<file path="src/rtl/ir_pkg.sv">
// Shared constants and field helpers for the instruction queue.
// Exports default widths, the count-width function and opcode/operand extractors.
package ir_pkg;

    localparam int DEF_DATA_W   = 8;
    localparam int DEF_OPCODE_W = 4;
    localparam int DEF_DEPTH    = 4;

    // Extractors work on a wide zero-extended word so one pair of
    // functions serves every DATA_W / OPCODE_W combination.
    localparam int MAX_W = 64;

    function automatic int ir_cnt_w(input int depth);
        return $clog2(depth + 1);
    endfunction

    function automatic logic [MAX_W-1:0] ir_opcode(
        input logic [MAX_W-1:0] instr,
        input int               data_w,
        input int               opcode_w
    );
        return instr >> (data_w - opcode_w);
    endfunction

    function automatic logic [MAX_W-1:0] ir_operand(
        input logic [MAX_W-1:0] instr,
        input int               data_w,
        input int               opcode_w
    );
        logic [MAX_W-1:0] mask;
        mask = ~({MAX_W{1'b1}} << (data_w - opcode_w));
        return instr & mask;
    endfunction

endpackage

</file>
<file path="src/rtl/ir_fifo.sv">
// In-order prefetch FIFO: DEPTH x DATA_W storage with separate occupancy count.
// Ports: clk, n_clear, clr, push, pop, din -> head, count, full, empty.
module ir_fifo
    import ir_pkg::*;
#(
    parameter int DATA_W = DEF_DATA_W,
    parameter int DEPTH  = DEF_DEPTH,
    parameter int CNT_W  = ir_cnt_w(DEF_DEPTH)
) (
    input  logic              clk,
    input  logic              n_clear,
    input  logic              clr,
    input  logic              push,
    input  logic              pop,
    input  logic [DATA_W-1:0] din,
    output logic [DATA_W-1:0] head,
    output logic [CNT_W-1:0]  count,
    output logic              full,
    output logic              empty
);

    localparam int PTR_W = $clog2(DEPTH);

    logic [DATA_W-1:0] mem [DEPTH];
    logic [PTR_W-1:0]  wr_ptr;
    logic [PTR_W-1:0]  rd_ptr;

    // Pointers wrap naturally because DEPTH is a power of two.
    always_ff @(posedge clk or negedge n_clear) begin
        if (!n_clear) begin
            wr_ptr <= '0;
            rd_ptr <= '0;
            count  <= '0;
        end else if (clr) begin
            wr_ptr <= '0;
            rd_ptr <= '0;
            count  <= '0;
        end else begin
            if (push)
                wr_ptr <= wr_ptr + PTR_W'(1);
            if (pop)
                rd_ptr <= rd_ptr + PTR_W'(1);
            if (push && !pop)
                count <= count + CNT_W'(1);
            else if (pop && !push)
                count <= count - CNT_W'(1);
        end
    end

    always_ff @(posedge clk) begin
        if (push && !clr)
            mem[wr_ptr] <= din;
    end

    assign head  = mem[rd_ptr];
    assign full  = (count == CNT_W'(DEPTH));
    assign empty = (count == '0);

endmodule

</file>
<file path="src/rtl/instr_queue.sv">
// Instruction register with prefetch queue, bypass on empty, sticky overflow.
// Ports: clk, n_clear, flush, n_load, bus_in, n_next, n_enable -> opcode,
//        valid, bus_out, bus_oe, count, full, empty, overflow.
module instr_queue
    import ir_pkg::*;
#(
    parameter int DATA_W   = DEF_DATA_W,
    parameter int OPCODE_W = DEF_OPCODE_W,
    parameter int DEPTH    = DEF_DEPTH
) (
    input  logic                       clk,
    input  logic                       n_clear,
    input  logic                       flush,
    input  logic                       n_load,
    input  logic [DATA_W-1:0]          bus_in,
    input  logic                       n_next,
    input  logic                       n_enable,
    output logic [OPCODE_W-1:0]        opcode,
    output logic                       valid,
    output logic [DATA_W-1:0]          bus_out,
    output logic                       bus_oe,
    output logic [ir_cnt_w(DEPTH)-1:0] count,
    output logic                       full,
    output logic                       empty,
    output logic                       overflow
);

    localparam int CNT_W  = ir_cnt_w(DEPTH);
    localparam int OPER_W = DATA_W - OPCODE_W;

    typedef enum logic {
        IDLE = 1'b0,
        HOLD = 1'b1
    } state_t;

    state_t            state;
    logic [DATA_W-1:0] cur;
    logic [DATA_W-1:0] head;

    logic load;
    logic retire;
    logic refill;
    logic pop;
    logic bypass;
    logic push_req;
    logic push;
    logic drop;

    assign valid    = (state == HOLD);
    assign load     = !n_load;
    assign retire   = !n_next && valid;
    assign refill   = !valid || retire;
    assign pop      = refill && !empty;
    // Bypass only when nothing older is queued, preserving order.
    assign bypass   = refill && empty && load;
    assign push_req = load && !bypass;
    // A pop on the same edge frees a slot even when full.
    assign push     = push_req && (!full || pop);
    assign drop     = push_req && !push;

    ir_fifo #(
        .DATA_W (DATA_W),
        .DEPTH  (DEPTH),
        .CNT_W  (CNT_W)
    ) u_fifo (
        .clk     (clk),
        .n_clear (n_clear),
        .clr     (flush),
        .push    (push && !flush),
        .pop     (pop && !flush),
        .din     (bus_in),
        .head    (head),
        .count   (count),
        .full    (full),
        .empty   (empty)
    );

    always_ff @(posedge clk or negedge n_clear) begin
        if (!n_clear) begin
            state    <= IDLE;
            cur      <= '0;
            overflow <= 1'b0;
        end else if (flush) begin
            state    <= IDLE;
            cur      <= '0;
            overflow <= 1'b0;
        end else begin
            if (refill) begin
                if (pop) begin
                    cur   <= head;
                    state <= HOLD;
                end else if (bypass) begin
                    cur   <= bus_in;
                    state <= HOLD;
                end else begin
                    cur   <= '0;
                    state <= IDLE;
                end
            end
            if (drop)
                overflow <= 1'b1;
        end
    end

    logic [MAX_W-1:0] cur_ext;
    logic [MAX_W-1:0] op_ext;
    logic [MAX_W-1:0] opr_ext;

    assign cur_ext = MAX_W'(cur);
    assign op_ext  = ir_opcode(cur_ext, DATA_W, OPCODE_W);
    assign opr_ext = ir_operand(cur_ext, DATA_W, OPCODE_W);

    logic unused_bits;
    assign unused_bits = ^{op_ext[MAX_W-1:OPCODE_W],
                           opr_ext[MAX_W-1:OPER_W]};

    assign opcode  = valid ? op_ext[OPCODE_W-1:0] : '0;
    assign bus_oe  = !n_enable && valid;
    assign bus_out = bus_oe ? DATA_W'(opr_ext[OPER_W-1:0]) : '0;

endmodule
</file>
<file path="config.mk">
export PLATFORM = ihp-sg13g2
export DESIGN_NAME = instr_queue
export DESIGN_NICKNAME = d
export VERILOG_FILES = /design/src/rtl/ir_pkg.sv /design/src/rtl/ir_fifo.sv /design/src/rtl/instr_queue.sv
export SDC_FILE = /design/constraint.sdc
export NUM_CORES = 1
export LEC_CHECK = 0
export BUFFER_PORTS_ARGS = -buffer_cell sg13g2_buf_2
export CORE_MARGIN = 20
export CORE_UTILIZATION = 55
export CTS_CLUSTER_DIAMETER = 120
export CTS_CLUSTER_SIZE = 8
export DETAILED_ROUTE_END_ITERATION = 10
export GPL_ROUTABILITY_DRIVEN = 0
export GPL_TIMING_DRIVEN = 0
export MAX_ROUTING_LAYER = Metal4
export PLACE_DENSITY = 0.79
export SLEW_MARGIN = 10
export SYNTH_ARGS = -nofsm -noshare
export SYNTH_HDL_FRONTEND = slang
export SYNTH_SLANG_ARGS = --single-unit
</file>
<file path="constraint.sdc">
create_clock -name clk -period 1.34 [get_ports clk]
set_input_delay 0.067 -clock clk [delete_from_list [all_inputs] [get_ports clk]]
set_output_delay 0.067 -clock clk [all_outputs]
set_load 0.02 [all_outputs]
</file>
==> results.ini, run 1 <==
[cts]
clock-sinks = 49
clk_pin_slew_ns = 0.05
cts_root_buf = buf_4
clk_latency_ns = 0.23
cts_buffer_depth = 2
cts_buffers = 9
ctsHtreeMaxLevel = 3
cts_tree = built

[yosys]
synth_cell_types = 31
avgSynthCellArea_um2 = 21.97
syn_area_um2 = 4306
ys_seq_area_share_pct = 55.76
ys_ff_latch = 49
yosys_warnings = 1
syn_inst = 196

[cells_and_area]
diodes = 0
fillers = 334
area_growth_pct = 19.51
drive_above_1_share_pct = 17.36
seq_area_um2 = 2400
multi_input_area_um2 = 1740
num-nets-final = 297

[critical_path]
crit_required_ns = 1.45
critPathKind = reg2reg
cp_max_fo = 8
endpoint_kind = register
start_kind = register
cp.arrival_ns = 1.37

[floorplanning]
dieHeight_um = 128.5
dieArea_um2 = 16510
core_um2 = 7305
rows = 22
io_pins = 34
initial_core_util_pct = 58.94
dieWidth_um = 128.5
nWellTaps = 0

[timing]
fin_crit_sh_pct = 94.17
max_freq_mhz = 792.4
hold_viol = 0
tns_ns = 0
finClkSkew_ns = 0.005995
rsz0062_at_grt = false
min_period_ns = 1.262
drv_slew = 0
drv_fanout = 0
setup_viol = 0
worstMarginPinSlew_ns = 0.3995
slew_headroom_pct = 84.07

[route]
finalWirelength_um = 7246
viasPerCell = 5.639
drc = 0
vias = 1624
wire_per_inst_um = 25.16
ant_nets = 0
drtIter0Drc = 72
dr.pass1.iters = 4

[global_routing]
grt_pass1_vias = 1732
grt_max_degree = 9
grt_antenna_before_repair = 0
grt_overflow = 0
grt_pass1_wl_um = 11380
grt_usage_pct = 8.935

[power]
internal_power_mw = 2.891
peakVddDrop_v = 0.005537
swShare_pct = 16.68
pwr-share-seq_pct = 70.9
pwr-share-comb_pct = 12.3
p_total_mw = 3.470
p_leak_nw = 164.0
p_switching_mw = 0.5788
power.clock.fraction_pct = 16.9
pwr_density_cell_nw_per_um2 = 674.4

[run_status]
run_status = completed

[hold_path]
hp-class = in2reg

[placed_design]
portBuffers = 28
dpl.hpwl_um = 5258

[flow_run]
maxCapViolations = 0

## Yosys cell counts
| cell | instances | area, um2 |
|---|---|---|
| nor2_1 | 9 | 65.32 |
| a22oi_1 | 8 | 86.79 |
| and4_1 | 1 | 14.52 |
| nand2_1 | 1 | 7.258 |
| a21o_1 | 1 | 12.70 |
| and3_1 | 2 | 25.40 |
| xor2_1 | 1 | 14.52 |
| tielo | 1 | 7.258 |
| or3_1 | 4 | 50.80 |
| dfrbpq_1 | 49 | 2400 |
| nand4_1 | 3 | 32.66 |
| nor3_1 | 3 | 27.22 |
| a21oi_2 | 3 | 43.55 |
| inv_1 | 11 | 59.88 |
| or2_1 | 3 | 27.22 |
| and2_2 | 1 | 10.89 |
| and2_1 | 11 | 99.79 |
| nor4_1 | 1 | 10.89 |
| buf_8 | 1 | 23.59 |
| mux4_1 | 8 | 304.8 |
| mux2_1 | 32 | 580.6 |
| nand3_1 | 4 | 36.29 |
| xnor2_1 | 3 | 43.55 |
| buf_1 | 9 | 65.32 |
| a21oi_1 | 4 | 36.29 |
| tiehi | 1 | 7.258 |
| o21ai_1 | 11 | 99.79 |
| nand3b_1 | 5 | 63.50 |
| buf_2 | 1 | 9.072 |
| nor2_2 | 1 | 10.89 |
| nor2b_1 | 3 | 27.22 |
## power by group through the flow
stage	combinational, mW	clock, mW	sequential [mW]
4_1_cts	0.423	0.605	2.46
3_5_place_dp	0.414	0	2.49
3_3_place_gp	0.400	0	2.49
2_1_floorplan	0.332	0	2.46
5_1_grt	0.467	0.657	2.48
6_report	0.425	0.585	2.46
## final cells by class
| cell class | instances | share of cell area, % |
|---|---|---|
| Timing Repair Buffer | 42 | 8.110 |
| Buffer | 11 | 1.904 |
| Multi-Input combinational cell | 123 | 33.82 |
| Clock inverter | 7 | 0.7405 |
| Clock buffer | 9 | 2.539 |
| Tie cell | 36 | 5.078 |
| Inverter | 11 | 1.164 |
| Sequential cell | 49 | 46.65 |
## cells in the final DEF, fill, tap and decap left out
cell type | Yosys | final
xor2_1 | 1 | 1
and3_1 | 2 | 2
nand4_1 | 3 | 3
inv_1 | 11 | 18
or3_1 | 4 | 4
nand3b_1 | 5 | 5
buf_8 | 1 | 4
mux4_1 | 8 | 8
nand3_1 | 4 | 4
nor3_1 | 3 | 2
dfrbpq_1 | 49 | 49
and2_2 | 1 | 1
xnor2_1 | 3 | 3
nor3_2 | 0 | 1
dlygate4sd3_1 | 0 | 1
nor2_1 | 9 | 9
a21o_1 | 1 | 1
nor2_2 | 1 | 1
nand2_1 | 1 | 1
a21oi_1 | 4 | 4
nor2b_1 | 3 | 3
a21oi_2 | 3 | 3
and2_1 | 11 | 11
buf_4 | 0 | 9
a22oi_1 | 8 | 8
or2_1 | 3 | 3
o21ai_1 | 11 | 11
tiehi | 1 | 32
buf_1 | 9 | 17
tielo | 1 | 4
nor4_1 | 1 | 1
and4_1 | 1 | 1
mux2_1 | 32 | 32
buf_2 | 1 | 31
## layer usage
metal / track usage [%] / wire (um)
Metal2: 16.43 / 3838
Metal5: - / 0
Metal4: 0 / 226
Metal3: 10.04 / 3181
## critical path, stage by stage (launching register included)
cell and delay [ns]:
dfrbpq_1 0.27, and2_2 0.17, xnor2_1 0.12, buf_2 0.17, a21o_1 0.15, buf_8 0.10
mux2_1 0.16
## timing repair
action                                 in CTS  in global routing
pin swaps                                   3                  0
hold buffers                                0                  1
endpoints found under the hold margin       0                  2
setup buffers                               4                  0
setup endpoints to repair                  24                 16
resized for setup                           0                  2
## state kept, by name (all words and copies together) (netlist names)
signal / flops
u_fifo.count: 3
valid: 1
overflow: 1
cur: 8
u_fifo.rd_ptr: 2
u_fifo.wr_ptr: 2
u_fifo.mem: 32
## path summary, 6_finish.rpt
kind | from | end | slack (ns) | cells after the start
max | valid$_DFFE_PN0P_ | u_fifo.mem[0][1]$_DFFE_PP_ | 0.08 | 6
min in group asynchronous | n_clear | u_fifo.wr_ptr[1]$_DFFE_PN0P_ | 0.38 | 2
min | bus_in[0] | u_fifo.mem[2][0]$_DFFE_PP_ | 0.06 | 2
max reg2reg | valid$_DFFE_PN0P_ | u_fifo.mem[0][1]$_DFFE_PP_ | 0.08 | 6
max in group asynchronous | n_clear | cur[1]$_DFFE_PN0P_ | 0.38 | 4
min reg2reg | overflow$_DFFE_PN0P_ | overflow$_DFFE_PN0P_ | 0.29 | 2
## cells by family (layout without fill, tap and decap cells)
kind of cell | Yosys count | after routing | share of synthesized area, %
simple gates | 52 | 52 | 11.84
flops | 49 | 49 | 55.76
mux | 40 | 40 | 20.57
compound gates | 27 | 27 | 6.483
buf+inv | 22 | 80 | 3.667
xor+xnor | 4 | 4 | 1.349
other cells | 2 | 36 | 0.3371
## per-stage QoR
| step | hold WS, ns | utilization, % | setup slack (ns) | cells | cell area [um2] |
|---|---|---|---|---|---|
| after floorplan | 0.1640 | - | 0.09634 | 230 | 4552 |
| after global placement | 0.2726 | 65.80 | -0.06709 | 258 | 4806 |
| after detailed placement | 0.2505 | 66.69 | -0.04492 | 267 | 4872 |
| after CTS | 0.01196 | 70.09 | 0.01516 | 287 | 5120 |
| after global routing | 0.03991 | 70.44 | 0.01236 | 288 | 5146 |
| final | 0.05893 | 70.44 | 0.07807 | 288 | 5146 |
Note: power is estimated with default switching activity, not from simulation.
==> run 2: changes to the inputs <==
--- a/config.mk
+++ b/config.mk
@@ -14,7 +14,7 @@
 export GPL_ROUTABILITY_DRIVEN = 0
 export GPL_TIMING_DRIVEN = 0
 export MAX_ROUTING_LAYER = Metal4
-export PLACE_DENSITY = 0.79
+export PLACE_DENSITY = 0.77
 export SLEW_MARGIN = 10
 export SYNTH_ARGS = -nofsm -noshare
 export SYNTH_HDL_FRONTEND = slang
==> results.ini, run 2 (synthesized netlist as in run 1, its figures left out) <==
[run_status]
run_status = completed

[placed_design]
portBuffers = 28  ; unchanged
dpl.hpwl_um = 5428  ; +3.2%

[power]
p_total_mw = 3.491  ; +0.60%
swShare_pct = 17.19  ; +0.51 points
peakVddDrop_v = 0.006715  ; +21%
pwr-share-comb_pct = 12.4  ; about the same
power.clock.fraction_pct = 17.1  ; +0.2 points
pwr_density_cell_nw_per_um2 = 679.6  ; +0.78%
p_switching_mw = 0.6001  ; +3.7%
p_leak_nw = 163.0  ; -0.61%
pwr-share-seq_pct = 70.6  ; -0.3 points
internal_power_mw = 2.891  ; about the same

[floorplanning]
dieArea_um2 = 16510  ; unchanged
nWellTaps = 0  ; unchanged
io_pins = 34  ; unchanged
core_um2 = 7305  ; unchanged
rows = 22  ; unchanged
dieWidth_um = 128.5  ; unchanged
dieHeight_um = 128.5  ; unchanged
initial_core_util_pct = 58.94  ; unchanged

[timing]
finClkSkew_ns = 0.005512  ; -0.0004832 ns
max_freq_mhz = 793.7  ; +0.16%
fin_crit_sh_pct = 94.02  ; -0.15 points
slew_headroom_pct = 83.92  ; -0.15 points
setup_viol = 0  ; unchanged
drv_fanout = 0  ; unchanged
hold_viol = 0  ; unchanged
min_period_ns = 1.260  ; -0.001995 ns
drv_slew = 0  ; unchanged
rsz0062_at_grt = false
worstMarginPinSlew_ns = 0.4031  ; +0.003675 ns

[cts]
ctsHtreeMaxLevel = 3  ; unchanged
clk_pin_slew_ns = 0.05  ; about the same
clk_latency_ns = 0.23  ; about the same
cts_buffers = 9  ; unchanged
clock-sinks = 49  ; unchanged
cts_root_buf = buf_4
cts_buffer_depth = 2  ; unchanged
cts_tree = built

[route]
drc = 0  ; unchanged
viasPerCell = 5.787  ; +2.6%
vias = 1661  ; +2.3%
wire_per_inst_um = 26.39  ; +4.9%
ant_nets = 0  ; unchanged
dr.pass1.iters = 4  ; unchanged
drtIter0Drc = 55  ; -24%
finalWirelength_um = 7575  ; +4.5%

[global_routing]
grt-busiest-layer = Metal2
grtUsagemetal4_pct = 0  ; unchanged
grt_pass1_wl_um = 11420  ; +0.38%
grt_antenna_before_repair = 0  ; unchanged
grt_usage_pct = 8.988  ; +0.052 points
grt_util_metal2_pct = 17.12  ; +0.70 points
use_metal3_pct = 9.638  ; -0.40 points
grt_max_degree = 9  ; unchanged
grt_pass1_vias = 1690  ; -2.4%
grt_overflow = 0  ; unchanged

[critical_path]
crit_chain = and2_2 -> xnor2_1 -> buf_2 -> a21o_1 -> buf_8 -> mux2_1
crit_slowest_cell = dfrbpq_1
start_kind = register
crit_required_ns = 1.45  ; about the same
endpoint_kind = register
cp_max_fo = 8  ; unchanged
slowest_delay_ns = 0.27  ; about the same
critPathKind = reg2reg
cp.arrival_ns = 1.37  ; about the same

[cells_and_area]
diodes = 0  ; unchanged
largest_reg_flops = 32  ; unchanged
num-nets-final = 296  ; -0.34%
regMostFlops = u_fifo.mem
final_cell_mix = dfrbpq_1 (49), mux2_1 (32), tiehi (32), buf_2 (30), inv_1 (18)
drive_above_1_share_pct = 17.07  ; -0.29 points
final_common_cell = dfrbpq_1
reg_top3 = u_fifo.mem (32), cur (8), u_fifo.count (3)
area_growth_pct = 19.30
utilization_pct = 70.32  ; -0.12 points

[flow_run]
maxCapViolations = 0  ; unchanged

[hold_path]
hp-class = in2reg

[run 2: cell types whose count changed in the layout (fill, tap and decap cells not counted), sizes merged]
cell | before | now
buf | 61 | 60
[run 2: final timing paths]
| kind | startpoint | to | slack (ns) | cells after the start |
|---|---|---|---|---|
| setup / recovery | valid$_DFFE_PN0P_ | u_fifo.mem[0][5]$_DFFE_PP_ | 0.08 | 6 |
| hold / removal | bus_in[1] | u_fifo.mem[1][1]$_DFFE_PP_ | 0.06 | 2 |
| setup reg to reg | valid$_DFFE_PN0P_ | u_fifo.mem[0][5]$_DFFE_PP_ | 0.08 | 6 |
| hold reg to reg | overflow$_DFFE_PN0P_ | overflow$_DFFE_PN0P_ | 0.30 | 2 |
| max in group asynchronous | n_clear | cur[5]$_DFFE_PN0P_ | 0.38 | 4 |
| min in group asynchronous | n_clear | u_fifo.wr_ptr[1]$_DFFE_PN0P_ | 0.38 | 2 |
[run 2: final cells by class]
| cell class | count | area (um2) |
|---|---|---|
| buffer | 11 | 97.98 |
| clock buffer | 9 | 130.6 |
| clock inverter | 7 | 38.10 |
| fill | 338 | 2168 |
| inverter | 11 | 59.88 |
| multi-input combinational | 123 | 1740 |
| sequential | 49 | 2400 |
| tie | 36 | 261.3 |
| timing repair buffer | 41 | 408.2 |
[run 2: stage by stage]
stage	TNS, ns	hold WS, ns	worst slack, ns	cell area (um2)	std cells
2_1_floorplan	0	0.1640	0.09634	4552	230
3_3_place_gp	-1.446	0.2698	-0.07413	4806	258
3_5_place_dp	-0.3728	0.2532	-0.02496	4872	267
4_1_cts	0	0.01532	0.01791	5111	286
5_1_grt	0	0.04014	0.001374	5137	287
6_report	0	0.05980	0.08007	5137	287
[run 2: routing by layer]
metal	vias to the layer above	routed length, um
Metal1	889	-
Metal2	740	4136
Metal3	32	3305
Metal4	0	133
Metal5	-	0
[run 2: repair_timing]
| item | CTS | global route |
|---|---|---|
| hold buffers | 0 | 1 |
| setup endpoints to repair | 24 | 14 |
| pin swaps | 3 | 0 |
| gates resized for setup | 0 | 2 |
| setup buffers | 3 | 0 |
| endpoints found under the hold margin | 0 | 2 |
[run 2: power by group through the flow]
stage	Combinational (mW)	Clock (mW)	Sequential (mW)
final	0.431	0.595	2.46
after floorplan	0.332	0	2.46
after CTS	0.425	0.609	2.47
after global placement	0.401	0	2.49
after global routing	0.468	0.666	2.48
after detailed placement	0.417	0	2.49
[run 2: critical path: cells and delay by family (launching register included)]
| kind | cells | cell delay [ns] |
|---|---|---|
| AOI/OAI and AO/OA | 1 | 0.14 |
| xor gates and xnor gates | 1 | 0.12 |
| buffers and inverters | 2 | 0.27 |
| DFF | 1 | 0.27 |
| muxes | 1 | 0.16 |
| and+or+nand+nor | 1 | 0.17 |
==> run 3: changes to the inputs <==
--- a/config.mk
+++ b/config.mk
@@ -5,16 +5,17 @@
 export SDC_FILE = /design/constraint.sdc
 export NUM_CORES = 1
 export LEC_CHECK = 0
-export BUFFER_PORTS_ARGS = -buffer_cell sg13g2_buf_2
+export BUFFER_PORTS_ARGS = -buffer_cell sg13g2_buf_4
 export CORE_MARGIN = 20
-export CORE_UTILIZATION = 55
+export CORE_UTILIZATION = 57
 export CTS_CLUSTER_DIAMETER = 120
 export CTS_CLUSTER_SIZE = 8
 export DETAILED_ROUTE_END_ITERATION = 10
 export GPL_ROUTABILITY_DRIVEN = 0
 export GPL_TIMING_DRIVEN = 0
 export MAX_ROUTING_LAYER = Metal4
-export PLACE_DENSITY = 0.77
+export PLACE_DENSITY = 0.79
+export SKIP_CTS_REPAIR_TIMING = 1
 export SLEW_MARGIN = 10
 export SYNTH_ARGS = -nofsm -noshare
 export SYNTH_HDL_FRONTEND = slang
==> results.ini, run 3 (synthesized netlist as in run 1, its figures left out) <==
[global_routing]
grt_usage_pct = 9.115  ; +0.13 points
grt_pass1_vias = 1723  ; +2.0%
grt_antenna_before_repair = 0  ; unchanged
grt_overflow = 0  ; unchanged
grt_pass1_wl_um = 11450  ; +0.25%
grt_max_degree = 9  ; unchanged

[timing]
rsz0062_at_grt = false
max_freq_mhz = 806.1  ; +1.6%
finClkSkew_ns = 0.004323  ; -0.001189 ns
slew_headroom_pct = 84.00  ; about the same
worstMarginPinSlew_ns = 0.4011  ; -0.002048 ns
drv_slew = 0  ; unchanged
min_period_ns = 1.241  ; -0.01937 ns
drv_fanout = 0  ; unchanged
hold_viol = 0  ; unchanged
setup_viol = 0  ; unchanged
tns_ns = 0  ; unchanged
whs_ns = 0.04094  ; -0.01886 ns
fin_crit_sh_pct = 92.58  ; -1.4 points
fin_ws_ns = 0.09944  ; +0.01937 ns

[placed_design]
place_ws_ns = -0.02236  ; +0.002608 ns
place_area_um2 = 5024  ; +3.1%
portBuffers = 28  ; unchanged
dpl.hpwl_um = 5441  ; +0.23%

[route]
drc = 0  ; unchanged
ant_nets = 0  ; unchanged
wire_per_inst_um = 26.28  ; -0.44%
drtIter0Drc = 25  ; -55%
vias = 1657  ; -0.24%
finalWirelength_um = 7542  ; -0.44%
dr.pass1.iters = 4  ; unchanged
viasPerCell = 5.774  ; -0.24%

[critical_path]
cp_max_fo = 8  ; unchanged
crit_chain = and2_2 -> xnor2_1 -> buf_1 -> a21oi_2 -> buf_8 -> mux2_1
critPathKind = reg2reg
slowest_delay_ns = 0.27  ; about the same
crit_slowest_cell = dfrbpq_1
endpoint_kind = register
crit_required_ns = 1.45  ; about the same
start_kind = register
cp.arrival_ns = 1.35  ; -0.02 ns

[floorplanning]
io_pins = 34  ; unchanged
initial_core_util_pct = 59.92  ; +0.98 points
nWellTaps = 0  ; unchanged
rows = 22  ; unchanged
core_um2 = 7185  ; -1.6%
dieHeight_um = 126.9  ; -1.2%
dieWidth_um = 126.9  ; -1.2%
dieArea_um2 = 16110  ; -2.4%

[cells_and_area]
largest_reg_flops = 32  ; unchanged
final_common_cell = dfrbpq_1
num-nets-final = 296  ; unchanged
utilization_pct = 73.59  ; +3.3 points
diodes = 0  ; unchanged
reg_top3 = u_fifo.mem (32), cur (8), u_fifo.count (3)
area_growth_pct = 22.80
stdcell_area_um2 = 5287  ; +2.9%
drive_above_1_share_pct = 16.72  ; -0.35 points
final_cell_mix = dfrbpq_1 (49), buf_4 (37), mux2_1 (32), tiehi (32)
regMostFlops = u_fifo.mem

[cts]
clk_pin_slew_ns = 0.05  ; about the same
clk_latency_ns = 0.23  ; about the same
cts_root_buf = buf_4
cts_buffer_depth = 2  ; unchanged
cts_tree = built
clock-sinks = 49  ; unchanged
cts_buffers = 9  ; unchanged
ctsHtreeMaxLevel = 3  ; unchanged

[hold_path]
hp-class = in2reg

[power]
pwr_density_cell_nw_per_um2 = 660.5  ; -2.8%
p_leak_nw = 151.8  ; -6.9%
peakVddDrop_v = 0.009281  ; +38%

[run_status]
run_status = completed

[flow_run]
maxCapViolations = 0  ; unchanged

==> run 3: power by group <==
group          switching [mW]  internal, mW
logic                   0.166         0.276
clock network           0.323         0.263
registers              0.0999          2.36
total                   0.590          2.90
==> run 3: metal layers <==
layer | global-route usage (%) | vias up | routed length [um]
Metal3 | 9.463 | 24 | 3143
Metal4 | 0 | 0 | 151
Metal2 | 17.77 | 745 | 4247
Metal1 | - | 888 | -
Metal5 | - | - | 0
==> run 3: layout make-up <==
| class | instances | area [um2] |
|---|---|---|
| clock buffers | 9 | 130.6 |
| plain buffers | 11 | 97.98 |
| flip-flops and latches | 49 | 2400 |
| fillers | 313 | 1898 |
| clock inverters | 7 | 38.10 |
| multi-input cells | 123 | 1740 |
| inverters | 11 | 59.88 |
| repair buffers | 41 | 558.8 |
| tie cells | 36 | 261.3 |
==> run 3: through the flow <==
stage / total power [mW] / std cells
final: 3.492 / 287
after global routing: 3.616 / 287
after CTS: 3.509 / 283
after detailed placement: 2.926 / 267
after global placement: 2.898 / 258
after floorplan: 2.791 / 230
==> run 3: worst paths after layout <==
kind / startpoint / endpoint / slack, ns / depth (start not counted)
max in group asynchronous: n_clear / cur[1]$_DFFE_PN0P_ / 0.38 / 4
hold / removal: bus_in[0] / u_fifo.mem[3][0]$_DFFE_PP_ / 0.04 / 2
setup reg to reg: valid$_DFFE_PN0P_ / u_fifo.mem[2][5]$_DFFE_PP_ / 0.1 / 6
hold reg to reg: overflow$_DFFE_PN0P_ / overflow$_DFFE_PN0P_ / 0.30 / 2
setup / recovery: valid$_DFFE_PN0P_ / u_fifo.mem[2][5]$_DFFE_PP_ / 0.1 / 6
min in group asynchronous: n_clear / u_fifo.wr_ptr[1]$_DFFE_PN0P_ / 0.39 / 2
==> run 3: critical path: cells and delay by family, from the launching register on <==
family	cells	cell delay, ns
DFF	1	0.27
buffers and inverters	2	0.31
AOI/OAI and AO/OA	1	0.11
xor gates and xnor gates	1	0.10
muxes	1	0.15
and+or+nand+nor	1	0.17
